`config.mk`:
```
export PLATFORM = ihp-sg13g2
export DESIGN_NAME = score_accumulator
export DESIGN_NICKNAME = d
export VERILOG_FILES = /design/src/rtl/tetris_pkg.sv /design/src/rtl/score_accumulator_sat_add14.sv /design/src/rtl/score_accumulator.sv
export SDC_FILE = /design/constraint.sdc
export NUM_CORES = 1
export LEC_CHECK = 0
export BUFFER_PORTS_ARGS = -buffer_cell sg13g2_buf_1
export CAP_MARGIN = 20
export CORE_MARGIN = 24
export CORE_UTILIZATION = 30
export CTS_BUF_LIST = sg13g2_buf_16
export CTS_CLUSTER_DIAMETER = 50
export DETAILED_ROUTE_END_ITERATION = 10
export PLACE_DENSITY = 0.52
export SYNTH_ARGS = -nofsm -noshare
export SYNTH_HDL_FRONTEND = slang
export SYNTH_HIERARCHICAL = 1
export SYNTH_SLANG_ARGS = --single-unit
export TNS_END_PERCENT = 50
```
`constraint.sdc`:
```
create_clock -name CLK -period 5.11 [get_ports CLK]
set_input_delay 0.2555 -clock CLK [delete_from_list [all_inputs] [get_ports CLK]]
set_output_delay 0.2555 -clock CLK [all_outputs]
set_load 0.1 [all_outputs]
```
`src/rtl/tetris_pkg.sv`:
```
// Shared types and constants for the Tetris score path: FSM state,
// line-clear point values and the score width/ceiling.
package tetris_pkg;

  typedef enum logic {
    IDLE  = 1'b0,
    ACCUM = 1'b1
  } score_state_e;

  localparam int SCORE_W = 14;
  localparam int MAX_SCORE = 9999;

  localparam logic [SCORE_W-1:0] PTS_1 = 14'd40;
  localparam logic [SCORE_W-1:0] PTS_2 = 14'd100;
  localparam logic [SCORE_W-1:0] PTS_3 = 14'd300;
  localparam logic [SCORE_W-1:0] PTS_4 = 14'd1200;

  function automatic logic [SCORE_W-1:0] pts_of(input logic [2:0] n_lines);
    logic [SCORE_W-1:0] pts;
    case (n_lines)
      3'd1:    pts = PTS_1;
      3'd2:    pts = PTS_2;
      3'd3:    pts = PTS_3;
      3'd4:    pts = PTS_4;
      default: pts = 14'd0;
    endcase
    return pts;
  endfunction

endpackage

```
`src/rtl/score_accumulator_sat_add14.sv`:
```
// Combinational 14-bit adder that clamps at a ceiling instead of wrapping.
module sat_add14
  import tetris_pkg::*;
#(
  parameter int MAX = MAX_SCORE
) (
  input  logic [SCORE_W-1:0] i_a,
  input  logic [SCORE_W-1:0] i_b,
  output logic [SCORE_W-1:0] o_sum
);

  logic [SCORE_W:0] w_sum15;

  assign w_sum15 = {1'b0, i_a} + {1'b0, i_b};
  assign o_sum   = (w_sum15 > 15'(MAX)) ? 14'(MAX) : w_sum15[SCORE_W-1:0];

endmodule

```
`src/rtl/score_accumulator.sv`:
```
// Running score, line total and level for the score display. Line clears
// are multiplied by (level+1) through repeated saturating adds.
module score_accumulator
  import tetris_pkg::*;
#(
  parameter int MAX_SCORE_P     = MAX_SCORE,
  parameter int MAX_LINES       = 999,
  parameter int LINES_PER_LEVEL = 10,
  parameter int MAX_LEVEL       = 9
) (
  input  logic               CLK,
  input  logic               RST_N,
  input  logic               game_clr,
  input  logic               ev_valid,
  input  logic [2:0]         ev_lines,
  output logic               ev_ready,
  input  logic               drop_pulse,
  output logic [SCORE_W-1:0] count,
  output logic [3:0]         level,
  output logic [9:0]         lines_total,
  output logic               busy
);

  localparam logic [10:0] LINES_CAP = 11'(MAX_LINES);

  score_state_e       r_state;
  logic [SCORE_W-1:0] r_acc;
  logic [SCORE_W-1:0] r_base;
  logic [3:0]         r_mult_cnt;
  logic [SCORE_W-1:0] r_count;
  logic [3:0]         r_level;
  logic [9:0]         r_lines;
  logic [3:0]         r_pend;
  logic               r_busy;

  score_state_e       w_state_nxt;
  logic [SCORE_W-1:0] w_acc_nxt;
  logic [SCORE_W-1:0] w_base_nxt;
  logic [3:0]         w_mult_nxt;
  logic [SCORE_W-1:0] w_count_nxt;
  logic [3:0]         w_level_nxt;
  logic [9:0]         w_lines_nxt;
  logic [3:0]         w_pend_nxt;

  logic               w_legal;
  logic               w_accept;
  logic               w_drain;
  logic [SCORE_W-1:0] w_add_a;
  logic [SCORE_W-1:0] w_add_b;
  logic [SCORE_W-1:0] w_sum;
  logic [10:0]        w_lines_sum;
  logic [9:0]         w_lines_sat;

  function automatic logic [3:0] level_of(input logic [9:0] lines);
    logic [3:0] lvl;
    logic [9:0] thr;
    lvl = 4'd0;
    thr = 10'(LINES_PER_LEVEL);
    for (int k = 1; k <= MAX_LEVEL; k++) begin
      if (lines >= thr) lvl = 4'(k);
      else lvl = lvl;
      thr = thr + 10'(LINES_PER_LEVEL);
    end
    return lvl;
  endfunction

  assign w_legal     = (ev_lines != 3'd0) && (ev_lines <= 3'd4);
  assign w_accept    = (r_state == IDLE) && ev_valid && w_legal;
  assign w_drain     = (r_state == IDLE) && !w_accept && (r_pend != 4'd0);
  assign w_lines_sum = {1'b0, r_lines} + {8'd0, ev_lines};
  assign w_lines_sat = (w_lines_sum > LINES_CAP) ? LINES_CAP[9:0] : w_lines_sum[9:0];

  // The adder is shared: ACCUM adds the latched base, IDLE drains one drop point.
  assign w_add_a = (r_state == ACCUM) ? r_acc : r_count;
  assign w_add_b = (r_state == ACCUM) ? r_base : 14'd1;

  sat_add14 #(.MAX(MAX_SCORE_P)) u_add (
    .i_a   (w_add_a),
    .i_b   (w_add_b),
    .o_sum (w_sum)
  );

  // Next-state and datapath update for the accept / accumulate / drain flow.
  always_comb begin
    w_state_nxt = r_state;
    w_acc_nxt   = r_acc;
    w_base_nxt  = r_base;
    w_mult_nxt  = r_mult_cnt;
    w_count_nxt = r_count;
    w_level_nxt = r_level;
    w_lines_nxt = r_lines;
    case (r_state)
      IDLE: begin
        if (w_accept) begin
          w_base_nxt  = pts_of(ev_lines);
          w_mult_nxt  = r_level + 4'd1;
          w_acc_nxt   = r_count;
          w_lines_nxt = w_lines_sat;
          w_state_nxt = ACCUM;
        end else if (w_drain) begin
          w_count_nxt = w_sum;
        end else begin
          w_state_nxt = IDLE;
        end
      end
      ACCUM: begin
        w_acc_nxt  = w_sum;
        w_mult_nxt = r_mult_cnt - 4'd1;
        if (r_mult_cnt == 4'd1) begin
          w_count_nxt = w_sum;
          w_level_nxt = level_of(r_lines);
          w_state_nxt = IDLE;
        end else begin
          w_state_nxt = ACCUM;
        end
      end
      default: w_state_nxt = IDLE;
    endcase
  end

  // Pending soft-drop points; a pulse arriving on a drain edge cancels the decrement.
  always_comb begin
    w_pend_nxt = r_pend;
    if (w_drain) begin
      w_pend_nxt = drop_pulse ? r_pend : (r_pend - 4'd1);
    end else if (drop_pulse && (r_pend != 4'd15)) begin
      w_pend_nxt = r_pend + 4'd1;
    end else begin
      w_pend_nxt = r_pend;
    end
  end

  // State registers; new-game clear behaves like reset at lower priority.
  always_ff @(posedge CLK) begin
    if (!RST_N || game_clr) begin
      r_state    <= IDLE;
      r_acc      <= 14'd0;
      r_base     <= 14'd0;
      r_mult_cnt <= 4'd0;
      r_count    <= 14'd0;
      r_level    <= 4'd0;
      r_lines    <= 10'd0;
      r_pend     <= 4'd0;
      r_busy     <= 1'b0;
    end else begin
      r_state    <= w_state_nxt;
      r_acc      <= w_acc_nxt;
      r_base     <= w_base_nxt;
      r_mult_cnt <= w_mult_nxt;
      r_count    <= w_count_nxt;
      r_level    <= w_level_nxt;
      r_lines    <= w_lines_nxt;
      r_pend     <= w_pend_nxt;
      r_busy     <= (w_state_nxt == ACCUM);
    end
  end

  assign ev_ready    = (r_state == IDLE);
  assign count       = r_count;
  assign level       = r_level;
  assign lines_total = r_lines;
  assign busy        = r_busy;

endmodule

```
---- Word level (Yosys, flattened, before mapping) ----
Cells that the tools add are included.
cells by class
  reductions and logical operators ........ 16
  add/sub/neg operators ................... 6
  $lt $le $gt $ge ......................... 12
  equal/unequal tests ..................... 11
  multiplexer cells ....................... 28
  bitwise operators ....................... 1
operator list
  operator                                                             count
  2-to-1 mux 14 bit                                                    7
  case mux 14 bit (2 select lines)                                     2
  2-to-1 mux 4 bit                                                     12
  case mux 11 bit (4 select lines)                                     1
  greater-or-equal comparator 10 x 6 -> 1 bit (second input constant)  3
  greater-or-equal comparator 10 x 7 -> 1 bit (second input constant)  3
  greater-or-equal comparator 10 x 5 -> 1 bit (second input constant)  2
  adder 14 x 14 -> 15 bit                                              1
  greater-than comparator 15 x 14 -> 1 bit (second input constant)     1
  adder 10 x 3 -> 11 bit                                               1
  greater-than comparator 11 x 10 -> 1 bit (second input constant)     1
  greater-or-equal comparator 10 x 4 -> 1 bit (second input constant)  1
  2-to-1 mux 10 bit                                                    1
  adder 4 x 1 -> 4 bit (second input constant)                         2
  case mux 4 bit (2 select lines)                                      1
  subtractor 4 x 1 -> 4 bit (second input constant)                    2
  equality test 3 x 2 -> 1 bit (second input constant)                 2
  logical AND 1 bit                                                    6
  inequality test 2 x 1 -> 1 bit (second input constant)               3
  AND reduction 2 bit                                                  3
  equality test 4 x 1 -> 1 bit (second input constant)                 1
  inequality test 2 bit (second input constant)                        2
  inequality test 4 bit (second input constant)                        1
  nonzero test 4 bit                                                   1
  11 further kinds                                                     14
word-level totals
  flip-flop bits (word level) ............. 65
  input port bits ......................... 8
  word-level logic and storage cells ...... 82
  output and inout port bits .............. 30

---- Depth between registers and ports, before layout ----
Gate-level depths: netlist of the first run.
  depth in word-level cells ............... 10
  gate-level depth with buffers ........... 16
  gate-level depth less buffers ........... 13

---- Hierarchy ----
The synthesis of the first run kept the hierarchy.
modules (own cells, without submodules)
  module             times used  sequential area each (sq um)  cells an instance  area an instance (sq um)
  score_accumulator  1           2792.4                        403                6194.1
  sat_add14          1           0.0                           154                1549.4

---- Least setup slack after synthesis of the first run ----
Ideal clock, no wire load.
  path kind ............................... flip-flop to flip-flop
  start point ............................. register, netlist name busy
  end point ............................... register r_count[0], in the netlist count[0]
  buffers on the path ..................... 3
  clock period less this slack ............ 2.848 ns
  cell stages (with the launch flop) ...... 17
  data arrival time ....................... 2.722 ns
  data required time ...................... 4.984 ns
  slack ................................... 2.262 ns
  library setup time ...................... 0.126 ns
  cell sequence ........................... dfrbpq_1 > inv_1 > buf_1 > buf_1 > nor2_1 > buf_2 > a21oi_1 > nor3_1 > nor3_1 > a21oi_1 > or3_1 > a22oi_1 > nand3_1 > a21o_2 > o21ai_1 > nand2_1 > a21oi_1
RTL lines
  item                  RTL line                  source
  end signal, assigned  score_accumulator.sv:150  r_count <= w_count_nxt;
  end, declared         score_accumulator.sv:30   logic [SCORE_W-1:0] r_count;

==> results of run 1 <==
[worst reg2reg max path: stages (launching register included)]
cell,delay [ns]
dfrbpq_1,0.27
buf_1,0.20
buf_1,0.20
buf_1,0.22
mux2_1,0.26
nor2_1,0.17
nor2_1,0.11
nor3_1,0.29
a21oi_1,0.18
or3_1,0.20
a22oi_1,0.10
nand3_1,0.14
a21o_2,0.20
o21ai_1,0.17
nand2_1,0.09
a21oi_1,0.08
[how the worst max path moves through the flow]
| stage | startpoint | endpoint | slack [ns] |
|---|---|---|---|
| after global routing | busy$_SDFF_PP0_ | r_acc[3]$_SDFFE_PP0P_ | 1.81 |
| after global placement | busy$_SDFF_PP0_ | count[4]$_SDFFE_PP0P_ | 2.27 |
| final | busy$_SDFF_PP0_ | count[3]$_SDFFE_PP0P_ | 2.11 |
| after detailed placement | busy$_SDFF_PP0_ | count[3]$_SDFFE_PP0P_ | 2.20 |
| after CTS | busy$_SDFF_PP0_ | count[3]$_SDFFE_PP0P_ | 2.14 |
| after floorplan | busy$_SDFF_PP0_ | count[0]$_SDFFE_PP0P_ | 2.26 |
[kinds of logic (layout without fill, tap and decap cells)]
logic type                Yosys count  in the layout  share of synthesized area, %
AOI/OAI and AO/OA                 142            142                          18.0
xor gates and xnor gates           38             38                          7.12
buffers and inverters              51            117                          5.18
DFF                                57             57                          36.1
muxes                              28             28                          6.56
other                               2             79                         0.187
and+or+nand+nor                   239            239                          26.9
[layer usage]
metal   routed length, µm  up-vias
Metal1                  -     2169
Metal2               8970     1851
Metal3               6940       65
Metal4                409        0
Metal5                  0        -
[stage by stage]
stage | area [µm²] | worst slack (ns) | cells
floorplan | 8300 | 2.26 | 634
global placement | 8540 | 2.27 | 676
detailed placement | 8540 | 2.20 | 676
CTS | 9350 | 2.14 | 700
global route | 9350 | 1.81 | 700
finish | 9350 | 2.11 | 700
[registers in the layout, indices dropped and copies added (netlist names)]
register / count
busy: 1
r_acc: 14
count: 14
r_base: 6
r_mult_cnt: 4
level: 4
r_pend: 4
lines_total: 10
[final cells by class]
cell class | count | area (µm²)
clock buffer | 17 | 771
clock inverter | 7 | 38.1
fill | 1628 | 15500
inverter | 22 | 120
multi-input combinational | 447 | 4540
sequential | 57 | 2790
tie | 79 | 573
timing repair buffer | 71 | 515
[power by group]
group / switching [mW] / total [mW] / internal [mW]
clock network: 0.185 / 0.668 / 0.483
logic: 0.0666 / 0.0955 / 0.0289
registers: 0.00427 / 0.618 / 0.613
total: 0.256 / 1.38 / 1.13
[cells in the final DEF, fill, tap and decap left out, types with 17 or more instances in the layout]
| master | netlist | routed |
|---|---|---|
| a21oi_1 | 66 | 66 |
| buf_1 | 18 | 71 |
| buf_16 | 0 | 17 |
| dfrbpq_1 | 57 | 57 |
| inv_1 | 22 | 29 |
| mux2_1 | 28 | 28 |
| nand2_1 | 84 | 84 |
| nor2_1 | 49 | 49 |
| nor3_1 | 20 | 20 |
| o21ai_1 | 48 | 48 |
| tiehi | 1 | 57 |
| tielo | 1 | 22 |
| xnor2_1 | 25 | 25 |
==> results_tabular.tex, run 1 <==
\begin{tabular}{lr}
\hline
Metric & Value \\
\hline
\multicolumn{2}{l}{\textbf{Floorplan}} \\
\quad Die outline width & 209 µm \\
\quad Die height & 209 µm \\
\quad Core Footprint & 24,800 µm² \\
\quad Total I/O pin count & 38 \\
\quad Tap cells & 0 \\
\quad Number of rows created at floorplan & 41 \\
\quad Effective utilization at floorplan & 31.2\% \\
\quad Die area & 43,500 µm² \\
\multicolumn{2}{l}{\textbf{Status}} \\
\quad Violated checks & max-fanout violations \\
\quad Outcome & complete, but fails checks \\
\multicolumn{2}{l}{\textbf{Global route}} \\
\quad Overflow after GRT & 0 \\
\quad Total global routing track utilization & 5.22\% \\
\quad Metal4 demand-to-capacity share in global routing & 0\% \\
\quad Metal3 GRT Util & 8.12\% \\
\quad Global route hottest layer & Metal2 \\
\quad Largest net degree at the start of global routing & 17 \\
\quad Via count of the first global-routing pass & 4,106 \\
\quad Wire length of the first global-routing pass & 25.9 mm \\
\quad Antenna violations before repair & 0 \\
\quad GRT Metal2 Usage & 13.3\% \\
\multicolumn{2}{l}{\textbf{STA}} \\
\quad Summed negative setup slack over all endpoints & 0 ns \\
\quad Number of setup violations in the final report & 0 \\
\quad Final period utilization & 58.8\% \\
\quad Max-fanout violation count & 1 \\
\quad Number of endpoints with negative hold slack in the final report & 0 \\
\quad Number of max-slew violations in the final report & 0 \\
\quad Minimum clock period & 3.00 ns \\
\quad Max Fclk & 333 MHz \\
\quad Unrepaired setup endpoints after global routing & false \\
\quad Slew @ Worst Pin & 0.469 ns \\
\quad Worst hold slack & 0.294 ns \\
\quad Post-Route Skew & 0.00400 ns \\
\quad Max-Slew Margin vs Limit & 81.3\% \\
\multicolumn{2}{l}{\textbf{CTS}} \\
\quad Number of buffers added by the clock tree synthesis step & 17 \\
\quad Cell chosen for the clock root & buf\_16 \\
\quad Postcts setup bufs & 0 \\
\quad CTS tree & done \\
\quad Maximum root-to-sink buffer count & 2 \\
\quad Clock latency of the later-clocked register in the worst-skew pair & 0.21 ns \\
\quad Total number of H-tree levels & 4 \\
\quad Number of resized instances in the post-cts repair step & 0 \\
\quad Clock slew seen by the registers of the worst setup and hold paths & 0.02 ns \\
\quad Total clock sinks & 57 \\
\quad Number of buffers inserted by hold repair at cts & 0 \\
\multicolumn{2}{l}{\textbf{Critical path}} \\
\quad Path type of the worst setup path & flop to flop \\
\quad Top delay family on crit path & simple AND/OR/NAND/NOR gates \\
\quad Critical Path Slowest Stage Cell & nor3\_1 \\
\quad Critical-path cell list & buf\_1 -> buf\_1 -> buf\_1 -> mux2\_1 -> nor2\_1 -> nor2\_1 -> nor3\_1 -> a21oi\_1 -> or3\_1 -> a22oi\_1 -> nand3\_1 -> a21o\_2 -> o21ai\_1 -> nand2\_1 -> a21oi\_1 \\
\quad Max Fanout on Critical Path & 8 \\
\quad Reg-to-reg setup timing slack & 2.11 ns \\
\quad Library cell appearing most often on the critical path & buf\_1 \\
\quad Required arrival time at the worst endpoint & 5.20 ns \\
\quad Source of the worst register-to-register timing path & busy\$\_SDFF\_PP0\_ \\
\quad Delay of the slowest cell on the worst path & 0.29 ns \\
\quad Setup crit start kind & flop \\
\quad Buffering stage count on the worst path with inverters included & 3 \\
\quad Arrival @ worst endpoint & 3.09 ns \\
\quad Capturing element type of the critical path & flop \\
\quad Reg-to-Reg End & count[3]\$\_SDFFE\_PP0P\_ \\
\quad Worst-case reg-to-reg path depth & 15 \\
\quad Critical path depth & 15 \\
\multicolumn{2}{l}{\textbf{Cells and area}} \\
\quad Number of nets in the final layout & 703 \\
\quad Share of post-route cells with drive strength above 1 & 5.00\% \\
\quad Layout overhead on the synthesized area & 20.7\% \\
\quad Utilization after layout & 37.6\% \\
\quad Antenna Diode Count & 0 \\
\multicolumn{2}{l}{\textbf{Yosys}} \\
\quad Count of synthesis-stage warnings from yosys & 4 \\
\quad Mapped Area & 7740 µm² \\
\quad Flop and latch count out of synthesis & 57 \\
\quad Top post-synthesis cells by area & dfrbpq\_1 (36\%), nand2\_1 (7.9\%), a21oi\_1 (7.7\%) \\
\quad Ranking of synthesized cells by instance count & nand2\_1 (84), a21oi\_1 (66), dfrbpq\_1 (57) \\
\quad Leading cell type by number of instances after synthesis & nand2\_1 \\
\quad Gate count of the mapped netlist & 557 \\
\quad Sequential fraction of the synthesis area & 36.1\% \\
\quad Cell type with the highest aggregate area in the netlist & dfrbpq\_1 \\
\quad Average cell area after synthesis & 13.9 µm² \\
\quad Synth unique cells & 38 \\
\quad Main synth FF type & dfrbpq\_1 \\
\quad Yosys top cell area share & 36.1\% \\
\multicolumn{2}{l}{\textbf{Placed design}} \\
\quad Count of buffers inserted at the top-level ports & 37 \\
\quad Final weighted congestion of routability-driven global placement & 0.491 \\
\quad Post-DP HPWL & 12.4 mm \\
\multicolumn{2}{l}{\textbf{Worst hold path}} \\
\quad Hold path cells & 2 \\
\quad Hold path start & r\_base[5]\$\_SDFFE\_PP0P\_ \\
\quad Hold WC Path Type & flop to flop \\
\quad Worst Hold Endpoint & r\_base[5]\$\_SDFFE\_PP0P\_ \\
\multicolumn{2}{l}{\textbf{Power}} \\
\quad Total chip power & 1.38 mW \\
\quad Worst-case vdd ir drop & 3900 µV \\
\quad Pleak & 1000 nW \\
\quad Total power density per cell area & 148 nW/µm² \\
\multicolumn{2}{l}{\textbf{Detailed routing}} \\
\quad DR vias & 4,085 \\
\quad Aggregate routed wire length & 16.3 mm \\
\quad TritonRoute pass-1 iters & 5 \\
\quad Drt first-iter violations & 205 \\
\quad Via density per instance & 5.84 \\
\quad Post-DR wirelength/cell & 23.3 µm \\
\quad Remaining routing DRC violations & 0 \\
\quad Remaining antenna violation count after routing & 0 \\
\multicolumn{2}{l}{\textbf{Run}} \\
\quad Maximum capacitance violations & 0 \\
\hline
\end{tabular}
Power figures use the tool's default switching activity.
==> run 2: changes to the inputs <==
--- a/config.mk
+++ b/config.mk
@@ -12,7 +12,7 @@
 export CTS_BUF_LIST = sg13g2_buf_16
 export CTS_CLUSTER_DIAMETER = 50
 export DETAILED_ROUTE_END_ITERATION = 10
-export PLACE_DENSITY = 0.52
+export PLACE_DENSITY = 0.53
 export SYNTH_ARGS = -nofsm -noshare
 export SYNTH_HDL_FRONTEND = slang
 export SYNTH_HIERARCHICAL = 1
==> constraint.sdc (replaced) <==
create_clock -name CLK -period 2.4 [get_ports CLK]
set_input_delay 0.12 -clock CLK [delete_from_list [all_inputs] [get_ports CLK]]
set_output_delay 0.12 -clock CLK [all_outputs]
set_load 0.1 [all_outputs]
==> results_tabular.tex, run 2 (synthesis results as in run 1) <==
\begin{tabular}{lr}
\hline
Metric & Value \\
\hline
\multicolumn{2}{l}{\textbf{Critical path}} \\
\quad Required arrival time at the worst endpoint & 2.49 ns (was 5.20 ns) \\
\quad Arrival @ worst endpoint & 2.42 ns (was 3.09 ns) \\
\quad Path type of the worst setup path & flop to flop (unchanged) \\
\quad Capturing element type of the critical path & flop (unchanged) \\
\quad Setup crit start kind & flop (unchanged) \\
\quad Max Fanout on Critical Path & 8 (unchanged) \\
\multicolumn{2}{l}{\textbf{Power}} \\
\quad Net Sw Frac & 18.9\% (was 18.5\%) \\
\quad Sequential group share of total power & 44.1\% (was 44.7\%) \\
\quad Combinational fraction of design power & 7.4\% (was 6.9\%) \\
\quad Part of the total power dissipated in the clock network & 48.5\% (was 48.4\%) \\
\quad Switch Pwr & 566 µW (was 256 µW) \\
\quad Pleak & 976 nW (was 1000 nW) \\
\quad Worst-case vdd ir drop & 4040 µV (was 3900 µV) \\
\quad Internal power & 2.42 mW (was 1.13 mW) \\
\quad Total power density per cell area & 304 nW/µm² (was 148 nW/µm²) \\
\multicolumn{2}{l}{\textbf{Cells and area}} \\
\quad Final standard cell area without fillers & 9800 µm² (was 9350 µm²) \\
\quad Area of the multi-input gates & 4630 µm² (was 4540 µm²) \\
\quad Number of nets in the final layout & 731 (was 703) \\
\quad Antenna Diode Count & 0 (unchanged) \\
\quad Number of standard cells in the layout, taps in and fillers out & 736 (was 700) \\
\quad Share of post-route cells with drive strength above 1 & 8.83\% (was 5.00\%) \\
\quad Footprint of the flip-flops and latches & 2790 µm² (about the same) \\
\quad Most frequent standard cell in the layout excluding fill and tap cells & buf\_1 (was nand2\_1) \\
\quad Layout overhead on the synthesized area & 26.6\% (was 20.7\%) \\
\quad Fill cell count & 1,629 (was 1,628) \\
\quad Commonest cells after routing, fill and taps aside & buf\_1 (91), nand2\_1 (81), a21oi\_1 (61), tiehi (57), dfrbpq\_1 (56) (was nand2\_1 (84), buf\_1 (71), a21oi\_1 (66), dfrbpq\_1 (57), tiehi (57)) \\
\multicolumn{2}{l}{\textbf{Floorplan}} \\
\quad Tap cells & 0 (unchanged) \\
\quad Core Footprint & 24,800 µm² (unchanged) \\
\quad Effective utilization at floorplan & 31.2\% (unchanged) \\
\quad Die outline width & 209 µm (unchanged) \\
\quad Number of rows created at floorplan & 41 (unchanged) \\
\quad Total I/O pin count & 38 (unchanged) \\
\quad Die height & 209 µm (unchanged) \\
\quad Die area & 43,500 µm² (unchanged) \\
\multicolumn{2}{l}{\textbf{STA}} \\
\quad Max-Slew Margin vs Limit & 81.8\% (was 81.3\%) \\
\quad Unrepaired setup endpoints after global routing & true (was false) \\
\quad Number of setup violations in the final report & 0 (unchanged) \\
\quad Final period utilization & 96.8\% (was 58.8\%) \\
\quad Max-fanout violation count & 1 (unchanged) \\
\quad Post-Route Skew & 0.00881 ns (was 0.00400 ns) \\
\quad Slew @ Worst Pin & 0.455 ns (was 0.469 ns) \\
\quad Number of endpoints with negative hold slack in the final report & 0 (unchanged) \\
\quad Max Fclk & 430 MHz (was 333 MHz) \\
\quad Minimum clock period & 2.32 ns (was 3.00 ns) \\
\quad Number of max-slew violations in the final report & 0 (unchanged) \\
\multicolumn{2}{l}{\textbf{Detailed routing}} \\
\quad TritonRoute pass-1 iters & 4 (was 5) \\
\quad Via density per instance & 5.74 (was 5.84) \\
\quad Aggregate routed wire length & 16.5 mm (was 16.3 mm) \\
\quad Remaining routing DRC violations & 0 (unchanged) \\
\quad Post-DR wirelength/cell & 22.4 µm (was 23.3 µm) \\
\quad Drt first-iter violations & 248 (was 205) \\
\quad DR vias & 4,224 (was 4,085) \\
\quad Remaining antenna violation count after routing & 0 (unchanged) \\
\multicolumn{2}{l}{\textbf{Status}} \\
\quad Outcome & complete, but fails checks (unchanged) \\
\quad Violated checks & max-fanout violations (unchanged) \\
\multicolumn{2}{l}{\textbf{Worst hold path}} \\
\quad Hold WC Path Type & primary input to flop (was flop to flop) \\
\multicolumn{2}{l}{\textbf{CTS}} \\
\quad Maximum root-to-sink buffer count & 2 (unchanged) \\
\quad CTS tree & done (unchanged) \\
\quad Number of buffers inserted by hold repair at cts & 0 (unchanged) \\
\quad Clock slew seen by the registers of the worst setup and hold paths & 0.02 ns (about the same) \\
\quad Cell chosen for the clock root & buf\_16 (unchanged) \\
\quad Total clock sinks & 57 (unchanged) \\
\quad Number of buffers added by the clock tree synthesis step & 17 (unchanged) \\
\quad Total number of H-tree levels & 4 (unchanged) \\
\quad Clock latency of the later-clocked register in the worst-skew pair & 0.22 ns (was 0.21 ns) \\
\multicolumn{2}{l}{\textbf{Placed design}} \\
\quad Post-DP HPWL & 12.5 mm (was 12.4 mm) \\
\quad Count of buffers inserted at the top-level ports & 37 (unchanged) \\
\quad Final weighted congestion of routability-driven global placement & 0.486 (was 0.491) \\
\quad Cell area after placement & 8640 µm² (was 8540 µm²) \\
\quad \# placed instances & 687 (was 676) \\
\multicolumn{2}{l}{\textbf{Global route}} \\
\quad Antenna violations before repair & 0 (unchanged) \\
\quad Via count of the first global-routing pass & 4,118 (was 4,106) \\
\quad Largest net degree at the start of global routing & 17 (unchanged) \\
\quad Total global routing track utilization & 5.22\% (unchanged) \\
\quad Overflow after GRT & 0 (unchanged) \\
\quad Wire length of the first global-routing pass & 25.9 mm (about the same) \\
\multicolumn{2}{l}{\textbf{Run}} \\
\quad Maximum capacitance violations & 0 (unchanged) \\
\hline
\end{tabular}
run 2: path summary, 6_finish.rpt:
path	endpoint	from	slack, ns	cells past startpoint
worst min-delay path	r_pend[1]$_SDFFE_PP0P_	drop_pulse	0.16	3
worst max-delay path	count[9]$_SDFFE_PP0P_	busy$_SDFF_PP0_	0.08	15
worst min register to register	r_base[8]$_SDFFE_PP0P_	r_base[8]$_SDFFE_PP0P_	0.30	2
worst max register to register	count[9]$_SDFFE_PP0P_	busy$_SDFF_PP0_	0.08	15
run 2: layout make-up:
| class | instances | share of cell area, % |
|---|---|---|
| tie | 79 | 5.85 |
| multi-input combinational | 447 | 47.3 |
| clock inverter | 15 | 0.833 |
| timing repair buffer | 99 | 8.44 |
| sequential | 57 | 28.5 |
| clock buffer | 17 | 7.87 |
| inverter | 22 | 1.24 |
run 2: through the flow:
stage / total power [mW] / util [%] / setup WS (ns) / hold WS, ns / TNS, ns
after floorplan: 1.49 / - / -0.00445 / 0.258 / -0.0260
after global placement: 1.53 / 34.8 / 0.0474 / 0.294 / 0
after detailed placement: 1.53 / 34.8 / -0.0108 / 0.296 / -0.0178
after CTS: 2.99 / 38.3 / 0.00271 / 0.158 / 0
after global routing: 3.08 / 39.5 / -0.0261 / 0.192 / -0.191
final: 2.98 / 39.5 / 0.0771 / 0.164 / 0
run 2: repair_timing:
item	4_1_cts	5_1_grt
setup endpoints to repair	2	26
gates resized for setup	1	30
setup buffers	1	16
hold endpoints to repair	0	0
pin swaps	2	18
run 2: power by group through the flow:
| stage | clock network (mW) | registers [mW] | logic (mW) |
|---|---|---|---|
| floorplan | 0 | 1.34 | 0.145 |
| global placement | 0 | 1.32 | 0.206 |
| detailed placement | 0 | 1.32 | 0.207 |
| CTS | 1.47 | 1.31 | 0.208 |
| global route | 1.52 | 1.32 | 0.245 |
| finish | 1.45 | 1.32 | 0.221 |
run 2: per-layer routing:
layer / GRT usage (%) / vias up / routed length (µm)
Metal1: - / 2248 / -
Metal2: 13.5 / 1895 / 9300
Metal3: 7.97 / 81 / 6890
Metal4: 0 / 0 / 273
Metal5: 0 / - / 0
run 2: critical path, stage by stage (launching register included):
cell and delay (ns):
dfrbpq_2 0.23, buf_8 0.11, buf_16 0.08, mux2_1 0.19
nand2_2 0.05, nand3_1 0.12, nor4_2 0.18, a221oi_1 0.21
buf_1 0.11, o21ai_1 0.08, nand3_1 0.15, or3_1 0.20
a21o_2 0.22, a21o_1 0.16, nand2_1 0.04, a21oi_1 0.06
